===== src/rtl/divider.sv =====
// rtl/divider.sv - iterative radix-2 restoring divider (one quotient bit per cycle)
// Define DIVIDER_SIGNED_EN for two's-complement operands; default build is unsigned.
module divider #(
    parameter int WIDTH = 32
) (
    input  logic             clk,
    input  logic             reset,
    input  logic             en,
    input  logic [WIDTH-1:0] op1,
    input  logic [WIDTH-1:0] op2,
    output logic [WIDTH-1:0] quot,
    output logic [WIDTH-1:0] rem,
    output logic             val,
    output logic             busy,
    output logic             div_zero,
    output logic             overflow
);

    localparam int CW = $clog2(WIDTH + 1);

    typedef enum logic [0:0] {
        IDLE = 1'b0,
        CALC = 1'b1
    } state_t;

    state_t           state_q, state_d;
    logic [CW-1:0]    cnt_q, cnt_d;
    logic [WIDTH-1:0] q_q, q_d;
    logic [WIDTH-1:0] r_q, r_d;
    logic [WIDTH-1:0] dvs_q, dvs_d;
    logic [WIDTH-1:0] quot_q, quot_d;
    logic [WIDTH-1:0] rem_q, rem_d;
    logic             val_q, val_d;
    logic             busy_q, busy_d;
    logic             div_zero_q, div_zero_d;

    logic [WIDTH:0]   r_ext;
    logic [WIDTH:0]   diff;
    logic [WIDTH-1:0] nxt_r;
    logic [WIDTH-1:0] nxt_q;
    logic [WIDTH-1:0] mag1;
    logic [WIDTH-1:0] mag2;
    logic [WIDTH-1:0] fin_q;
    logic [WIDTH-1:0] fin_r;

`ifdef DIVIDER_SIGNED_EN
    localparam logic [WIDTH-1:0] MIN_VAL = {1'b1, {(WIDTH-1){1'b0}}};

    logic overflow_q, overflow_d;
    logic sign_q_q, sign_q_d;
    logic sign_r_q, sign_r_d;
    logic ovf_case;

    assign mag1     = op1[WIDTH-1] ? -op1 : op1;
    assign mag2     = op2[WIDTH-1] ? -op2 : op2;
    assign ovf_case = (op1 == MIN_VAL) && (op2 == '1);
    assign fin_q    = sign_q_q ? -nxt_q : nxt_q;
    assign fin_r    = sign_r_q ? -nxt_r : nxt_r;
    assign overflow = overflow_q;
`else
    assign mag1     = op1;
    assign mag2     = op2;
    assign fin_q    = nxt_q;
    assign fin_r    = nxt_r;
    assign overflow = 1'b0;
`endif

    // One restoring step: trial-subtract the divisor from the shifted partial remainder.
    assign r_ext = {r_q, q_q[WIDTH-1]};
    assign diff  = r_ext - {1'b0, dvs_q};
    assign nxt_r = diff[WIDTH] ? r_ext[WIDTH-1:0] : diff[WIDTH-1:0];
    assign nxt_q = {q_q[WIDTH-2:0], ~diff[WIDTH]};

    always_comb begin
        state_d    = state_q;
        cnt_d      = cnt_q;
        q_d        = q_q;
        r_d        = r_q;
        dvs_d      = dvs_q;
        quot_d     = quot_q;
        rem_d      = rem_q;
        val_d      = val_q;
        busy_d     = busy_q;
        div_zero_d = div_zero_q;
`ifdef DIVIDER_SIGNED_EN
        overflow_d = overflow_q;
        sign_q_d   = sign_q_q;
        sign_r_d   = sign_r_q;
`endif
        unique case (state_q)
            IDLE: begin
                if (en) begin
                    q_d        = mag1;
                    dvs_d      = mag2;
                    r_d        = '0;
                    cnt_d      = CW'(WIDTH);
                    val_d      = 1'b0;
                    div_zero_d = 1'b0;
`ifdef DIVIDER_SIGNED_EN
                    overflow_d = 1'b0;
                    sign_q_d   = op1[WIDTH-1] ^ op2[WIDTH-1];
                    sign_r_d   = op1[WIDTH-1];
`endif
                    if (op2 == '0) begin
                        quot_d     = '1;
                        rem_d      = op1;
                        div_zero_d = 1'b1;
                        val_d      = 1'b1;
`ifdef DIVIDER_SIGNED_EN
                    end else if (ovf_case) begin
                        quot_d     = MIN_VAL;
                        rem_d      = '0;
                        overflow_d = 1'b1;
                        val_d      = 1'b1;
`endif
                    end else begin
                        busy_d  = 1'b1;
                        state_d = CALC;
                    end
                end
            end
            CALC: begin
                q_d   = nxt_q;
                r_d   = nxt_r;
                cnt_d = cnt_q - CW'(1);
                if (cnt_q == CW'(1)) begin
                    quot_d  = fin_q;
                    rem_d   = fin_r;
                    val_d   = 1'b1;
                    busy_d  = 1'b0;
                    state_d = IDLE;
                end
            end
            default: state_d = IDLE;
        endcase
    end

    always_ff @(posedge clk) begin
        if (reset) begin
            state_q    <= IDLE;
            cnt_q      <= '0;
            q_q        <= '0;
            r_q        <= '0;
            dvs_q      <= '0;
            quot_q     <= '0;
            rem_q      <= '0;
            val_q      <= 1'b0;
            busy_q     <= 1'b0;
            div_zero_q <= 1'b0;
`ifdef DIVIDER_SIGNED_EN
            overflow_q <= 1'b0;
            sign_q_q   <= 1'b0;
            sign_r_q   <= 1'b0;
`endif
        end else begin
            state_q    <= state_d;
            cnt_q      <= cnt_d;
            q_q        <= q_d;
            r_q        <= r_d;
            dvs_q      <= dvs_d;
            quot_q     <= quot_d;
            rem_q      <= rem_d;
            val_q      <= val_d;
            busy_q     <= busy_d;
            div_zero_q <= div_zero_d;
`ifdef DIVIDER_SIGNED_EN
            overflow_q <= overflow_d;
            sign_q_q   <= sign_q_d;
            sign_r_q   <= sign_r_d;
`endif
        end
    end

    assign quot     = quot_q;
    assign rem      = rem_q;
    assign val      = val_q;
    assign busy     = busy_q;
    assign div_zero = div_zero_q;

endmodule

===== config.mk =====
export PLATFORM = asap7
export DESIGN_NAME = divider
export DESIGN_NICKNAME = d
export VERILOG_FILES = /design/src/rtl/divider.sv
export SDC_FILE = /design/constraint.sdc
export NUM_CORES = 1
export LEC_CHECK = 0
export BUFFER_PORTS_ARGS = -buffer_cell BUFx4_ASAP7_75t_R
export CAP_MARGIN = 20
export CORE_ASPECT_RATIO = 0.9
export CORE_MARGIN = 1
export CORE_UTILIZATION = 55
export CORNER = TC
export CTS_BUF_LIST = BUFx8_ASAP7_75t_R BUFx16f_ASAP7_75t_R
export CTS_CLUSTER_DIAMETER = 25
export DETAILED_ROUTE_END_ITERATION = 8
export PLACE_DENSITY = 0.77
export SYNTH_ARGS = -nofsm -noshare
export SYNTH_HDL_FRONTEND = slang
export SYNTH_SLANG_ARGS = --single-unit
export TNS_END_PERCENT = 5

===== constraint.sdc =====
# times in ps, capacitances in fF
create_clock -name clk -period 940 [get_ports clk]
set_input_delay 282 -clock clk [delete_from_list [all_inputs] [get_ports clk]]
set_output_delay 282 -clock clk [all_outputs]
set_load 2 [all_outputs]

===== asap7_excerpts/config.mk =====
# Excerpt of asap7/config.mk
# A value set with ?= is a default, which the design's own settings replace.
export DONT_USE_CELLS          = *x1p*_ASAP7* *xp*_ASAP7*
export DONT_USE_CELLS          += SDF* ICG*
export IO_PLACER_H             ?= M4
export IO_PLACER_V             ?= M5
export MIN_ROUTING_LAYER       ?= M2
export MIN_CLK_ROUTING_LAYER   ?= M4
export MAX_ROUTING_LAYER       ?= M7

===== asap7_excerpts/tech.lef =====
# Excerpt of asap7/lef/asap7_tech_1x_201209.lef
LAYER M1
  TYPE ROUTING ;
  DIRECTION VERTICAL ;
  PITCH 0.036 ;
  WIDTH 0.018 ;
END M1
LAYER M2
  TYPE ROUTING ;
  DIRECTION HORIZONTAL ;
  WIDTH 0.018 ;
  PITCH 0.045 0.036 ;
END M2
LAYER M3
  TYPE ROUTING ;
  DIRECTION VERTICAL ;
  PITCH 0.036 ;
  WIDTH 0.018 ;
END M3
LAYER M4
  TYPE ROUTING ;
  DIRECTION HORIZONTAL ;
  PITCH 0.048 ;
  WIDTH 0.024 ;
END M4
LAYER M5
  TYPE ROUTING ;
  DIRECTION VERTICAL ;
  PITCH 0.048 ;
  WIDTH 0.024 ;
END M5
LAYER M6
  TYPE ROUTING ;
  DIRECTION HORIZONTAL ;
  PITCH 0.064 ;
  WIDTH 0.032 ;
END M6
LAYER M7
  TYPE ROUTING ;
  DIRECTION VERTICAL ;
  PITCH 0.064 ;
  WIDTH 0.032 ;
  TYPE ROUTING ;
  DIRECTION VERTICAL ;
END M7
# Excerpt of asap7/lef/asap7sc7p5t_28_R_1x_220121a.lef
SITE asap7sc7p5t
  CLASS CORE ;
  SIZE 0.054 BY 0.270 ;
END asap7sc7p5t

===== asap7_excerpts/setRC.tcl =====
# Excerpt of asap7/setRC.tcl
# kohm/um and fF/um, for estimates until the routed wires are extracted.
set_layer_rc -layer M2 -resistance 4.62311E-02 -capacitance 1.84542E-01
set_layer_rc -layer M3 -resistance 3.63251E-02 -capacitance 1.53955E-01
set_layer_rc -layer M4 -resistance 2.03083E-02 -capacitance 1.89434E-01
set_layer_rc -layer M5 -resistance 1.93005E-02 -capacitance 1.71593E-01
set_layer_rc -layer M6 -resistance 1.18619E-02 -capacitance 1.76146E-01
set_layer_rc -layer M7 -resistance 1.25311E-02 -capacitance 1.47030E-01
set_wire_rc -signal -resistance 3.23151E-02 -capacitance 1.73323E-01
set_wire_rc -clock -resistance 5.13971E-02 -capacitance 1.44549E-01

===== asap7_excerpts/cells.lib =====
/* Parts of the Liberty data used for synthesis and timing (excerpt, values as in the source). It
   holds, for a selection of cell families, the type with the most total area after synthesis of the
   first run. Some cells of the worst setup path after layout of the first run are included. Some of
   that path's arcs have their delay table, with only the index points near the path's slews and
   loads. Of an arc's conditions, only those that set its delay on the path are kept. Units and
   nominal conditions, the same in each file, are given once. Everything else is left out. */
/* asap7/lib/NLDM/asap7sc7p5t_AO_RVT_TT_nldm_211120.lib.gz */
library (asap7sc7p5t_AO_RVT_TT_nldm_211120) {
  delay_model : table_lookup;
  capacitive_load_unit (1,ff);
  leakage_power_unit : "1pW";
  time_unit : "1ps";
  voltage_unit : "1V";
  input_threshold_pct_fall : 50;
  input_threshold_pct_rise : 50;
  nom_temperature : 25;
  nom_voltage : 0.7;
  output_threshold_pct_fall : 50;
  output_threshold_pct_rise : 50;
  slew_lower_threshold_pct_fall : 10;
  slew_lower_threshold_pct_rise : 10;
  slew_upper_threshold_pct_fall : 90;
  slew_upper_threshold_pct_rise : 90;
  operating_conditions (PVT_0P7V_25C) {
    process : 1;
    temperature : 25;
    voltage : 0.7;
  }
  lu_table_template (delay_template_7x7_x1) {
    variable_1 : input_net_transition;
    variable_2 : total_output_net_capacitance;
  }
  cell (AOI21x1_ASAP7_75t_R) {
    area : 0.11664;
    leakage_power () {
      value : 126.959;
    }
    pin (Y) {
      direction : output;
      function : "(!A1 * !B) + (!A2 * !B)";
      max_capacitance : 23.04;
      timing () {
        related_pin : "B";
        timing_sense : negative_unate;
        timing_type : combinational;
        when : "(A1 * !A2)";
        cell_rise (delay_template_7x7_x1) {
          index_1 ("80, 160");
          index_2 ("0.72, 1.44");
          values ( \
            "24.8988, 30.3837", \
            "32.4026, 39.7459" \
          );
        }
      }
    }
    pin (A1) {
      direction : input;
      capacitance : 1.11252;
    }
    pin (A2) {
      direction : input;
      capacitance : 0.963289;
    }
    pin (B) {
      direction : input;
      capacitance : 1.13437;
    }
  }
}
/* asap7/lib/NLDM/asap7sc7p5t_INVBUF_RVT_TT_nldm_220122.lib.gz */
library (asap7sc7p5t_INVBUF_RVT_TT_nldm_211120) {
  lu_table_template (delay_template_7x7_x1) {
    variable_1 : input_net_transition;
    variable_2 : total_output_net_capacitance;
  }
  cell (BUFx3_ASAP7_75t_R) {
    area : 0.08748;
    pin (Y) {
      direction : output;
      function : "A";
      max_capacitance : 92.16;
      timing () {
        related_pin : "A";
        timing_sense : positive_unate;
        timing_type : combinational;
        cell_fall (delay_template_7x7_x1) {
          index_1 ("40, 80, 160");
          index_2 ("23.04, 46.08");
          values ( \
            "53.6814, 78.6843", \
            "63.009, 88.0221", \
            "75.8811, 100.929" \
          );
        }
      }
    }
    pin (A) {
      direction : input;
      capacitance : 0.62959;
    }
  }
  cell (INVx1_ASAP7_75t_R) {
    area : 0.04374;
    leakage_power () {
      value : 51.1588;
    }
    pin (Y) {
      direction : output;
      function : "!A";
      max_capacitance : 46.08;
    }
    pin (A) {
      direction : input;
      capacitance : 0.619928;
    }
  }
}
/* asap7/lib/NLDM/asap7sc7p5t_OA_RVT_TT_nldm_211120.lib.gz */
library (asap7sc7p5t_OA_RVT_TT_nldm_211120) {
  cell (OA211x2_ASAP7_75t_R) {
    area : 0.11664;
    leakage_power () {
      value : 158.446;
    }
    pin (Y) {
      direction : output;
      function : "(A1 * B * C) + (A2 * B * C)";
      max_capacitance : 92.16;
    }
    pin (A1) {
      direction : input;
      capacitance : 0.488092;
    }
    pin (A2) {
      direction : input;
      capacitance : 0.516908;
    }
    pin (B) {
      direction : input;
      capacitance : 0.393812;
    }
    pin (C) {
      direction : input;
      capacitance : 0.404454;
    }
  }
}
/* asap7/lib/NLDM/asap7sc7p5t_SEQ_RVT_TT_nldm_220123.lib */
library (asap7sc7p5t_SEQ_RVT_TT_nldm_220123) {
  cell (DFFHQNx1_ASAP7_75t_R) {
    area : 0.2916;
    leakage_power () {
      value : 229.737;
    }
    pin (QN) {
      direction : output;
      function : "IQN";
      max_capacitance : 46.08;
    }
    pin (CLK) {
      direction : input;
      capacitance : 0.474736;
    }
    pin (D) {
      direction : input;
      capacitance : 0.558822;
    }
    ff (IQN,IQNN) {
      clocked_on : "CLK";
      next_state : "!D";
    }
  }
}
/* asap7/lib/NLDM/asap7sc7p5t_SIMPLE_RVT_TT_nldm_211120.lib.gz */
library (asap7sc7p5t_SIMPLE_RVT_TT_nldm_211120) {
  lu_table_template (delay_template_7x7_x1) {
    variable_1 : input_net_transition;
    variable_2 : total_output_net_capacitance;
  }
  cell (NAND2x1_ASAP7_75t_R) {
    area : 0.08748;
    leakage_power () {
      value : 91.2355;
    }
    pin (Y) {
      direction : output;
      function : "(!A) + (!B)";
      max_capacitance : 46.08;
    }
    pin (A) {
      direction : input;
      capacitance : 0.990183;
    }
    pin (B) {
      direction : input;
      capacitance : 0.990331;
    }
  }
  cell (OR3x1_ASAP7_75t_R) {
    area : 0.08748;
    pin (Y) {
      direction : output;
      function : "(A) + (B) + (C)";
      max_capacitance : 46.08;
      timing () {
        related_pin : "A";
        timing_sense : positive_unate;
        timing_type : combinational;
        cell_fall (delay_template_7x7_x1) {
          index_1 ("20, 40");
          index_2 ("1.44, 2.88");
          values ( \
            "33.2429, 39.1567", \
            "38.7962, 44.7739" \
          );
        }
      }
      timing () {
        related_pin : "C";
        timing_sense : positive_unate;
        timing_type : combinational;
        cell_fall (delay_template_7x7_x1) {
          index_1 ("20, 40, 80");
          index_2 ("0.72, 1.44, 2.88, 5.76");
          values ( \
            "31.1625, 34.7543, 40.6799, 50.9759", \
            "34.8504, 38.4776, 44.4442, 54.7112", \
            "40.131, 43.9123, 50.0861, 60.5315" \
          );
        }
      }
    }
    pin (A) {
      direction : input;
      capacitance : 0.591509;
    }
    pin (B) {
      direction : input;
      capacitance : 0.553062;
    }
    pin (C) {
      direction : input;
      capacitance : 0.553348;
    }
  }
  cell (OR4x1_ASAP7_75t_R) {
    area : 0.10206;
    pin (Y) {
      direction : output;
      function : "(A) + (B) + (C) + (D)";
      max_capacitance : 46.08;
      timing () {
        related_pin : "D";
        timing_sense : positive_unate;
        timing_type : combinational;
        cell_fall (delay_template_7x7_x1) {
          index_1 ("5, 10, 20");
          index_2 ("0.72, 1.44");
          values ( \
            "36.674, 40.7448", \
            "37.6846, 41.7428", \
            "39.549, 43.6281" \
          );
        }
      }
    }
    pin (A) {
      direction : input;
      capacitance : 0.596175;
    }
    pin (B) {
      direction : input;
      capacitance : 0.551855;
    }
    pin (C) {
      direction : input;
      capacitance : 0.547777;
    }
    pin (D) {
      direction : input;
      capacitance : 0.567232;
    }
  }
}

Cells and area after synthesis of the first run, for the excerpt's cell types
Cells by type
  DFFHQNx1: count 170, total area 49.572 µm²
  OA211x2: count 116, total area 13.530 µm²
  AOI21x1: count 62, total area 7.232 µm²
  INVx1: count 150, total area 6.561 µm²
  NAND2x1: count 74, total area 6.474 µm²
  OR3x1: count 70, total area 6.124 µm²
  OR4x1: count 8, total area 0.816 µm²
  BUFx3: count 4, total area 0.350 µm²
  other types (39): count 524, total area 62.082 µm²
  total: count 1178, total area 152.740 µm²

Slew, load and delay along the final worst setup path of the first run
Loads are pin plus wire capacitance. Wire resistance can move a delay away from a plain table lookup.
Launch
  path kind: input port to flip-flop
  arrival at the input port: 282.0 ps
Arcs
  BUFx4: arc A -> Y, transitions fall -> fall, input wire delay 0.0 ps, input slew 0.1 ps, load capacitance 1.61 fF, cell delay 23.0 ps
  OR4x1: arc D -> Y, transitions fall -> fall, input wire delay 0.2 ps, input slew 10.9 ps, load capacitance 0.62 fF, cell delay 37.3 ps
  OR5x1: arc E -> Y, transitions fall -> fall, input wire delay 0.1 ps, input slew 13.1 ps, load capacitance 1.26 fF, cell delay 50.4 ps
  OR3x1: arc A -> Y, transitions fall -> fall, input wire delay 0.2 ps, input slew 20.2 ps, load capacitance 2.49 fF, cell delay 37.4 ps
  OR3x1: arc C -> Y, transitions fall -> fall, input wire delay 0.6 ps, input slew 24.6 ps, load capacitance 2.76 fF, cell delay 40.9 ps
  OA21x2: arc B -> Y, transitions fall -> fall, input wire delay 0.3 ps, input slew 26.5 ps, load capacitance 38.90 fF, cell delay 77.5 ps
  BUFx3: arc A -> Y, transitions fall -> fall, input wire delay 10.6 ps, input slew 158.0 ps, load capacitance 28.24 fF, cell delay 74.3 ps
  AOI21x1: arc B -> Y, transitions fall -> rise, input wire delay 12.6 ps, input slew 87.0 ps, load capacitance 0.95 fF, cell delay 27.4 ps
  AOI221x1: arc B1 -> Y, transitions rise -> fall, input wire delay 0.1 ps, input slew 37.0 ps, load capacitance 0.79 fF, cell delay 22.7 ps
At the end point
  arrival time: 697.6 ps
  data required time: 999.1 ps
  slack: 301.5 ps

==> results of run 1 <==
## layer usage
layer | vias to the layer above | share of wire | track usage
M5 | 0 | 0.025 | 0.02317
M3 | 657 | 0.50 | 0.2294
M4 | 97 | 0.092 | 0.03049
M1 | 4319 | - | -
M6 | 0 | 0 | 0
M7 | - | 0 | 0
M2 | 6130 | 0.38 | 0.2712
## Yosys cell counts, types with 2 or more instances
library cell,count
INVx1,150
OR5x1,3
AND3x1,30
XNOR2x1,2
OR3x1,70
BUFx6f,6
AOI21x1,62
AO21x1,63
AO32x1,9
OA211x2,116
XOR2x2,19
NAND2x1,74
AO211x2,4
AO222x2,2
AND4x1,4
AO22x1,15
OR4x1,8
DFFHQNx1,170
AND2x2,69
NOR3x1,2
BUFx2,70
AO221x1,12
NOR2x1,10
OAI21x1,17
OR2x2,21
NAND3x1,2
BUFx3,4
XNOR2x2,39
OA21x2,17
AO31x2,2
AOI22x1,18
MAJx2,10
AOI221x1,28
AOI211x1,37
## flip-flops by register name, summed over array words and instances (netlist names)
register,cells
q_q,32
state_q,1
val,1
r_q,32
cnt_q,6
rem,32
busy,1
div_zero,1
quot,32
dvs_q,32
## final cells by class
| type | count | area (um2) |
|---|---|---|
| clock buffer | 21 | 6.299 |
| fill | 1446 | 103.1 |
| multi-input combinational | 775 | 90.00 |
| tap | 116 | 3.383 |
| inverter | 150 | 6.590 |
| sequential | 170 | 49.60 |
| timing repair buffer | 139 | 14.10 |
| tie | 1 | 0.04374 |
| clock inverter | 9 | 0.9185 |
## metrics by stage
stage / setup slack [ps] / instances
floorplan: 342.3 / 1178
global placement: 249.6 / 1351
detailed placement: 246.0 / 1351
CTS: 315.7 / 1381
global route: 290.8 / 1381
finish: 301.5 / 1381
## worst register-to-register path, delay by kind of cell (launching register included)
family | cells | stage delay [ps]
buffers and inverters | 2 | 29
adder cells (fa/ha/maj) | 3 | 95
AO/OA/AOI/OAI | 6 | 321
flip-flops | 1 | 59
AND/OR/NAND/NOR | 1 | 25
## report_power, final
part	switching (W)	internal, W	leakage, nW
Clock	0.0000936	0.000145	10.7
Sequential	0.0000189	0.000237	38.0
Combinational	0.000123	0.000121	103
Total	0.000235	0.000504	152
## cell families after synthesis
family / Yosys count / share of synthesized area
other cells: 1 / 0.0002864
fa+ha+maj: 11 / 0.009927
flops: 170 / 0.3246
xor+xnor: 60 / 0.06319
buf+inv: 232 / 0.08591
simple gates: 296 / 0.1739
compound gates: 408 / 0.3422
## placed cells by master (no fill, tap or decap), drive strengths merged, types with 2 or more instances in the layout
cell / netlist / routed
AND2: 70 / 70
AND3: 30 / 30
AND4: 5 / 5
AO21: 64 / 64
AO211: 4 / 4
AO22: 15 / 15
AO221: 13 / 13
AO222: 2 / 2
AO31: 2 / 2
AO32: 9 / 9
AOI21: 62 / 62
AOI211: 37 / 37
AOI22: 18 / 18
AOI221: 28 / 28
BUF: 82 / 160
DFFHQN: 170 / 170
INV: 150 / 158
MAJ: 10 / 10
NAND2: 74 / 74
NAND3: 2 / 2
NOR2: 10 / 10
NOR3: 2 / 2
OA21: 17 / 17
OA211: 116 / 116
OAI21: 17 / 17
OR2: 21 / 21
OR3: 70 / 70
OR4: 8 / 8
OR5: 3 / 3
XNOR2: 41 / 41
XOR2: 19 / 19
## worst max-delay path by stage
stage,start,to,slack (ps),depth (start not counted)
3_5_place_dp,op2[14],rem[3],246,9
4_1_cts,op2[14],rem[4],316,9
5_1_grt,op2[14],rem[6],291,9
6_report,op2[14],rem[9],301,9
2_1_floorplan,op2[14],rem[18],342,9
3_3_place_gp,op2[14],rem[3],250,9
==> impl_metrics.tcl, run 1 <==
set metrics [dict create \
    outcome "completed" \
    slowest_stage "OA21x2" \
    h-tree-depth 4 \
    grt-ovfl-total 0 \
    hold_path.class "reg2reg" \
    wl_m4_um 305 \
    crit_buf_inv 2 \
    syn2layout_area_growth_pct 11.91 \
    finalSetupViolCount 0 \
    io_buffers 133 \
    reg2reg_from "dvs_q[0]" \
    slew_viol_final 0 \
    cp_max_fo 37 \
    drc 0 \
    hold_depth 1 \
    whs_ps 57.20 \
    cp.required_ps 999 \
    vias 11200 \
    r2r_cells 12 \
    core-area_um2 274.0 \
    clock-sinks 170 \
    start_kind "primary input" \
    cts_hold_buf 0 \
    path_class "in2reg" \
    grt_max_degree 77 \
    insertedDiodeCount 0 \
    crit_top_cell "OR3x1" \
    leakagePower_nw 152.0 \
    cts_resized 0 \
    die_w_um 19.57 \
    track_usage 0.1138 \
    critPathTopFamily "simple AND/OR/NAND/NOR gates" \
    synth_area_um2 152.7 \
    die_y_um 17.81 \
    cts_buffer_depth 2 \
    clock.fmax_mhz 1566 \
    async_flop_share 0 \
    stdcell_area_um2 170.9 \
    worst_path_largest_cell_delay_ps 78 \
    gp_congestion 0.5727 \
    synthCells 1178 \
    yosysWarnings 1 \
    synth.ff_latch_count 170 \
    skew_ps 7.330 \
    end_kind "flip-flop" \
    drt_wl_total_mm 3.301 \
    m2_length_mm 1.269 \
    rows 58 \
    syn_nets 1246 \
    r2r_end "rem[15]" \
    grt_pass1_vias 10320 \
    max_slew.worst_pin.slew_ps 286.8 \
    holdPathEnd "q_q[21]" \
    drt_first_pass_iters 4 \
    synth_cell_types 47 \
    synth_top_cells_by_area "DFFHQNx1 32%, OA211x2 8.9%, AOI21x1 4.7%" \
    drive_gt1_frac 0.3771 \
    ys_seq_area_frac 0.3246 \
    cap_viol_max_count 0 \
    dp_hpwl_mm 2.365 \
    synth_area_per_cell_um2 0.1297 \
    cts_tree "done" \
    finalHoldViolCount 0 \
    placed_area_um2 163.7 \
    worstHoldStart "q_q[20]" \
    vdd_drop_max_mv 2.173 \
    fin_nets 1322 \
    finalSetupTns_ps 0 \
    p_per_area_nw_per_um2 4326 \
    synth.top_cell.area_share 0.3246 \
    synth_top_flop_cell "DFFHQNx1" \
    synth_top_cell_by_area "DFFHQNx1" \
    cts_root_buffer "BUFx8" \
    post_cts.repair.setup_buffers 0 \
    rrSetupSlack_ps 397 \
    fin_crit_ps 638.5 \
    clkTransAtPathRegs_ps 15 \
    initial_core_util 0.5575 \
    cp.arrival_ps 698 \
    power_w 0.0007395 \
    post-route-util 0.6239 \
    post_drt_wl_per_cell_um 2.390 \
    cts_buffers 17 \
    die_area_um2 348.5 \
    rsz0062_at_grt "false" \
    ant_nets 0 \
    worstPathCellList "BUFx4 > OR4x1 > OR5x1 > OR3x1 > OR3x1 > OA21x2 > BUFx3 > AOI21x1 > AOI221x1" \
    vias_per_cell 8.112 \
    first_iter_violations 443 \
    min_period_over_period 0.6793 \
    slew_headroom 0.1037 \
    clk_latency_ps 80 \
    io_pins 135 \
    grt_pass1_wl_mm 5.156 \
    m3_length_mm 1.642 \
]
No activity file was read; power rests on OpenSTA's default activity.
==> run 2: changes to the inputs <==
- ABC_AREA: default -> 1
- CORE_UTILIZATION: 55 -> 54
- PLACE_DENSITY: 0.77 -> 0.79
- clock period: 940 -> 570 ps (I/O delays scaled with it)
==> run 2 against run 1 <==
Compared with the run above: clock-buffer cell count down 4; hold slack better by 2.5 ps; sequential power up 64%; clock skew about the same; register-to-register slack worse by 280 ps; sequential share of layout area down 1.6 points; combinational power up 77%; flip-flop and latch count unchanged; critical endpoint is now r_q[18]; utilization down 1.1 points; wire length up 3.6%.
==> impl_metrics.tcl, run 2 <==
set metrics [dict create \
    clkTransAtPathRegs_ps 13 \
    synthCells 1290 \
    fin_crit_ps 449.6 \
    outcome "completed" \
    synth_commonest_cells "201 x INVx1, 170 x DFFHQNx1, 156 x AOI21x1" \
    fin_nets 1452 \
    insertedDiodeCount 0 \
    drc 0 \
    core-area_um2 294.8 \
    cts_tree "done" \
    placed_area_um2 174.4 \
    reg2reg_from "q_q[31]" \
    drt_first_pass_iters 4 \
    slew_headroom 0.3526 \
    worstHoldStart "quot[11]" \
    rows 60 \
    layout_setup_ws_ps 120.4 \
    cts_buffers 17 \
    cts_root_buffer "BUFx8" \
    cts_resized 0 \
    whs_ps 59.70 \
    io_buffers 133 \
    drt_wl_total_mm 3.420 \
    stdcell_area_um2 180.7 \
    synth_area_per_cell_um2 0.1251 \
    path_class "reg2reg" \
    slowest_stage "BUFx3" \
    grt_pass1_wl_mm 5.428 \
    finalHoldViolCount 0 \
    start_kind "flip-flop" \
    worstPathCellList "INVx1 > NOR2x1 > FAx1 > INVx1 > NOR2x1 > OAI21x1 > OAI21x1 > NAND2x1 > AOI21x1 > OAI21x1 > AOI21x1 > BUFx3 > AOI22x1 > AOI21x1" \
    die_y_um 18.40 \
    finalSetupTns_ps 0 \
    hold_path.class "reg2reg" \
    p_per_area_nw_per_um2 6723 \
    final_cell_mix "198 x INVx1, 170 x DFFHQNx1, 156 x AOI21x1" \
    gp_congestion 0.5841 \
    track_usage 0.1124 \
    synth.most_common_cell "INVx1" \
    end_kind "flip-flop" \
    die_area_um2 372.2 \
    synth.top_cell.area_share 0.3071 \
    leakagePower_nw 154.5 \
    cp.arrival_ps 512 \
    synth_top_flop_cell "DFFHQNx1" \
    dp_slack_ps 87.64 \
    synth.ff_latch_count 170 \
    worstSetupStartpoint "q_q[31]" \
    cp_max_fo 26 \
    cap_viol_max_count 0 \
    final_common_cell "INVx1" \
    synth_cell_types 35 \
    crit_buf_inv 3 \
    clock.fmax_mhz 2224 \
    seq_area_um2 49.57 \
    synth_top_cell_by_area "DFFHQNx1" \
    power_w 0.001215 \
    max_slew.worst_pin.slew_ps 207.2 \
    post_drt_wl_per_cell_um 2.257 \
    cts_buffer_depth 2 \
    initial_core_util 0.5475 \
    skew_ps 7.364 \
    grt_pass1_vias 10560 \
    die_w_um 20.22 \
    h-tree-depth 4 \
    cp.required_ps 632 \
    syn_nets 1358 \
    critPathTopFamily "compound AO/OA/AOI/OAI gates" \
    finalSetupViolCount 0 \
    min_period_over_period 0.7888 \
    grt-ovfl-total 0 \
    clock-sinks 170 \
    first_iter_violations 222 \
    cts_hold_buf 0 \
    syn2layout_area_growth_pct 11.96 \
    async_flop_share 0 \
    slew_viol_final 0 \
    io_pins 135 \
    dp_hpwl_mm 2.634 \
    ant_nets 0 \
    grt_max_degree 66 \
    vias_per_cell 7.549 \
    vdd_drop_max_mv 3.456 \
    multi_input_area_um2 97.19 \
    clk_latency_ps 80 \
    worst_path_largest_cell_delay_ps 64 \
    vias 11440 \
    synth_area_um2 161.4 \
    ys_seq_area_frac 0.3071 \
    post_cts.repair.setup_buffers 0 \
    yosysWarnings 1 \
    rsz0062_at_grt "false" \
    synth_top_cells_by_area "DFFHQNx1 31%, AOI21x1 11%, NOR2x1 6.0%" \
    drive_gt1_frac 0.2487 \
    fill_cells 1518 \
]
-- run 2: cell count changes after synthesis, sizes merged, moves of 28 or more --
cell	previous run	this run
INV	150	204
AOI21	62	156
OAI21	17	82
AND2	70	15
NOR2	10	120
NAND2	74	111
OR3	70	2
AND3	30	2
OA211	116	26
-- run 2: per-stage QoR --
step                std cells  utilization
global route             1515       0.6130
CTS                      1515       0.6130
global placement         1485       0.5916
detailed placement       1485       0.5916
floorplan                1290            -
finish                   1515       0.6130
-- run 2: kinds of logic (layout without fill, tap and decap cells) --
logic type               count (synthesis)  after routing  synth area share
AO/OA/AOI/OAI                          472            472            0.3570
buffers and inverters                  277            382           0.09051
AND/OR/NAND/NOR                        301            301            0.1762
other                                    1              1         0.0002710
flip-flops                             170            170            0.3071
adder cells (fa/ha/maj)                  1              1          0.001265
XOR/XNOR                                68             68           0.06765
-- run 2: worst paths after layout --
kind | to | slack (ps) | cells past startpoint
worst max-delay path | r_q[18] | 120 | 14
worst min-delay path | quot[11] | 60 | 1
worst max register to register | r_q[18] | 120 | 14
worst min register to register | quot[11] | 60 | 1
-- run 2: final cells by class --
type / instances / share of cell area
Clock buffer: 17 / 0.02937
Clock inverter: 13 / 0.005486
Inverter: 204 / 0.05010
Multi-Input combinational cell: 842 / 0.5378
Sequential cell: 170 / 0.2743
Tap cell: 120 / 0.01936
Tie cell: 1 / 0.0002420
Timing Repair Buffer: 148 / 0.08334
-- run 2: per-layer routing --
layer,global-route usage,routed length [um],vias up
M1,-,-,4505
M2,0.2690,1356,6213
M3,0.2291,1702,625
M4,0.02602,283,94
M5,0.02185,78,0
M6,0,0,0
M7,0,0,-
-- run 2: worst reg2reg max path: stages, from the launching register on --
cell	delay [ps]
DFFHQNx1	56
INVx1	29
NOR2x1	26
FAx1	49
INVx1	28
NOR2x1	17
OAI21x1	12
OAI21x1	31
NAND2x1	17
AOI21x1	19
OAI21x1	14
AOI21x1	14
BUFx3	64
AOI22x1	41
AOI21x1	18
-- run 2: where the power goes --
| group | internal (W) | leakage, nW | switching, W | total [W] |
|---|---|---|---|---|
| registers | 0.000390 | 38.0 | 0.0000298 | 0.000420 |
| logic | 0.000170 | 107 | 0.000263 | 0.000433 |
| clock network | 0.000207 | 9.50 | 0.000155 | 0.000362 |
==> run 3: changes to the inputs <==
- CORE_UTILIZATION: 54 -> 55
- PLACE_DENSITY: 0.79 -> 0.77
- clock period: 570 -> 470 ps (I/O delays scaled with it)
==> run 3 against run 2 <==
Compared with the run above: non-clock buffer count is 4 higher; critical path type unchanged; global-route usage grew 0.41 points; power up 24%; fmax increased by 5.1%; critical endpoint is now r_q[27]; die area fell by 1.6%.
==> impl_metrics.tcl, run 3 (synthesis results as in run 2) <==
set metrics [dict create \
    fin_nets 1456 \
    vias 11500 \
    rows 59 \
    finalSetupViolCount 0 \
    grt_pass1_vias 10630 \
    drive_gt1_frac 0.2520 \
    cts_buffer_depth 2 \
    insertedDiodeCount 0 \
    cts_resized 0 \
    grt_pass1_wl_mm 5.535 \
    cts_buffers 17 \
    min_period_over_period 0.9105 \
    cts_tree "done" \
    drt_first_pass_iters 4 \
    cap_viol_max_count 0 \
    h-tree-depth 4 \
    leakagePower_nw 156.9 \
    post_cts.repair.setup_buffers 0 \
    syn2layout_area_growth_pct 12.99 \
    finalHoldViolCount 0 \
    vias_per_cell 7.571 \
    rrSetupSlack_ps 42 \
    worstPathCellList "INVx1 > NOR2x1 > FAx1 > INVx1 > NOR2x1 > OAI21x1 > OAI21x1 > AOI21x1 > OAI21x1 > NOR2x1 > OAI21x1 > NOR2x1 > NOR2x1 > AOI21x1" \
    skew_ps 8.195 \
    post_drt_wl_per_cell_um 2.309 \
    p_per_area_nw_per_um2 8279 \
    clkTransAtPathRegs_ps 14 \
    fin_crit_ps 428.0 \
    fill_cells 1489 \
    io_buffers 133 \
    worstHoldStart "quot[9]" \
    slowest_stage "DFFHQNx1" \
    dp_hpwl_mm 2.671 \
    stdcell_area_um2 182.4 \
    cts_hold_buf 0 \
    core-area_um2 286.5 \
    grt_max_degree 96 \
    hold_path.class "reg2reg" \
    worst_path_largest_cell_delay_ps 55 \
    seq_area_um2 49.57 \
    slew_viol_final 0 \
    ant_nets 0 \
    holdPathEnd "quot[9]" \
    hold_depth 1 \
    path_class "reg2reg" \
    clock-sinks 170 \
    cp_max_fo 7 \
    final_common_cell "INVx1" \
    crit_top_cell "NOR2x1" \
    rsz0062_at_grt "false" \
    finalSetupTns_ps 0 \
    track_usage 0.1165 \
    reg2reg_from "q_q[31]" \
    critPathTopFamily "compound AO/OA/AOI/OAI gates" \
    grt-ovfl-total 0 \
    start_kind "flip-flop" \
    clk_latency_ps 81 \
    cp.required_ps 537 \
    placed_area_um2 175.1 \
    r2r_end "r_q[27]" \
    cp.arrival_ps 495 \
    first_iter_violations 260 \
    clock.fmax_mhz 2337 \
    io_pins 135 \
    cts_root_buffer "BUFx8" \
    die_y_um 18.25 \
    r2r_cells 14 \
    whs_ps 59.69 \
    end_kind "flip-flop" \
    max_slew.worst_pin.slew_ps 204.2 \
    vdd_drop_max_mv 4.398 \
    final_cell_mix "198 x INVx1, 170 x DFFHQNx1, 156 x AOI21x1" \
    slew_headroom 0.3618 \
    gp_congestion 0.5801 \
    crit_buf_inv 2 \
    outcome "completed" \
    multi_input_area_um2 97.19 \
    die_w_um 20.06 \
    die_area_um2 366.1 \
    initial_core_util 0.5635 \
    drc 0 \
    drt_wl_total_mm 3.507 \
]
[run 3: cell types whose count changed in the layout (fill, tap and decap cells not counted), sizes merged]
cell	previous run	this run
BUF	165	171
INV	217	215
CKINVDC	0	2
[run 3: worst max-delay path by stage]
stage / start / endpoint / slack, ps / cells past startpoint
2_1_floorplan: q_q[31] / r_q[1] / 64 / 14
3_3_place_gp: op2[14] / rem[28] / 40 / 9
3_5_place_dp: op2[14] / rem[28] / 36 / 9
4_1_cts: q_q[31] / r_q[27] / 43 / 14
5_1_grt: q_q[31] / r_q[27] / 21 / 14
6_report: q_q[31] / r_q[27] / 42 / 14
[run 3: where the power goes]
group | switching, W | internal (W) | leakage [nW]
Sequential | 0.0000357 | 0.000473 | 38.0
Clock | 0.000197 | 0.000274 | 10.4
Combinational | 0.000322 | 0.000208 | 108
[run 3: stage by stage]
step	std cells	worst slack (ps)	total power, W	utilization
CTS	1519	43.20	0.001511	0.6367
finish	1519	42.04	0.001510	0.6367
global route	1519	20.63	0.001550	0.6367
global placement	1487	39.80	0.001045	0.6111
detailed placement	1487	36.27	0.001049	0.6111
floorplan	1290	63.72	0.0009746	-
[run 3: cell type report]
type | count | share of cell area
tie | 1 | 0.0002398
inverter | 204 | 0.04964
multi-input combinational | 842 | 0.5329
sequential | 170 | 0.2718
timing repair buffer | 152 | 0.08642
tap | 118 | 0.01887
clock inverter | 13 | 0.008314
clock buffer | 19 | 0.03182
[run 3: metal layers]
layer	track usage	wire [um]	up-vias
M4	0.02926	315	100
M2	0.2804	1397	6250
M6	0	0	0
M1	-	-	4515
M5	0.02538	80	0
M3	0.2321	1714	636
M7	0	0	-
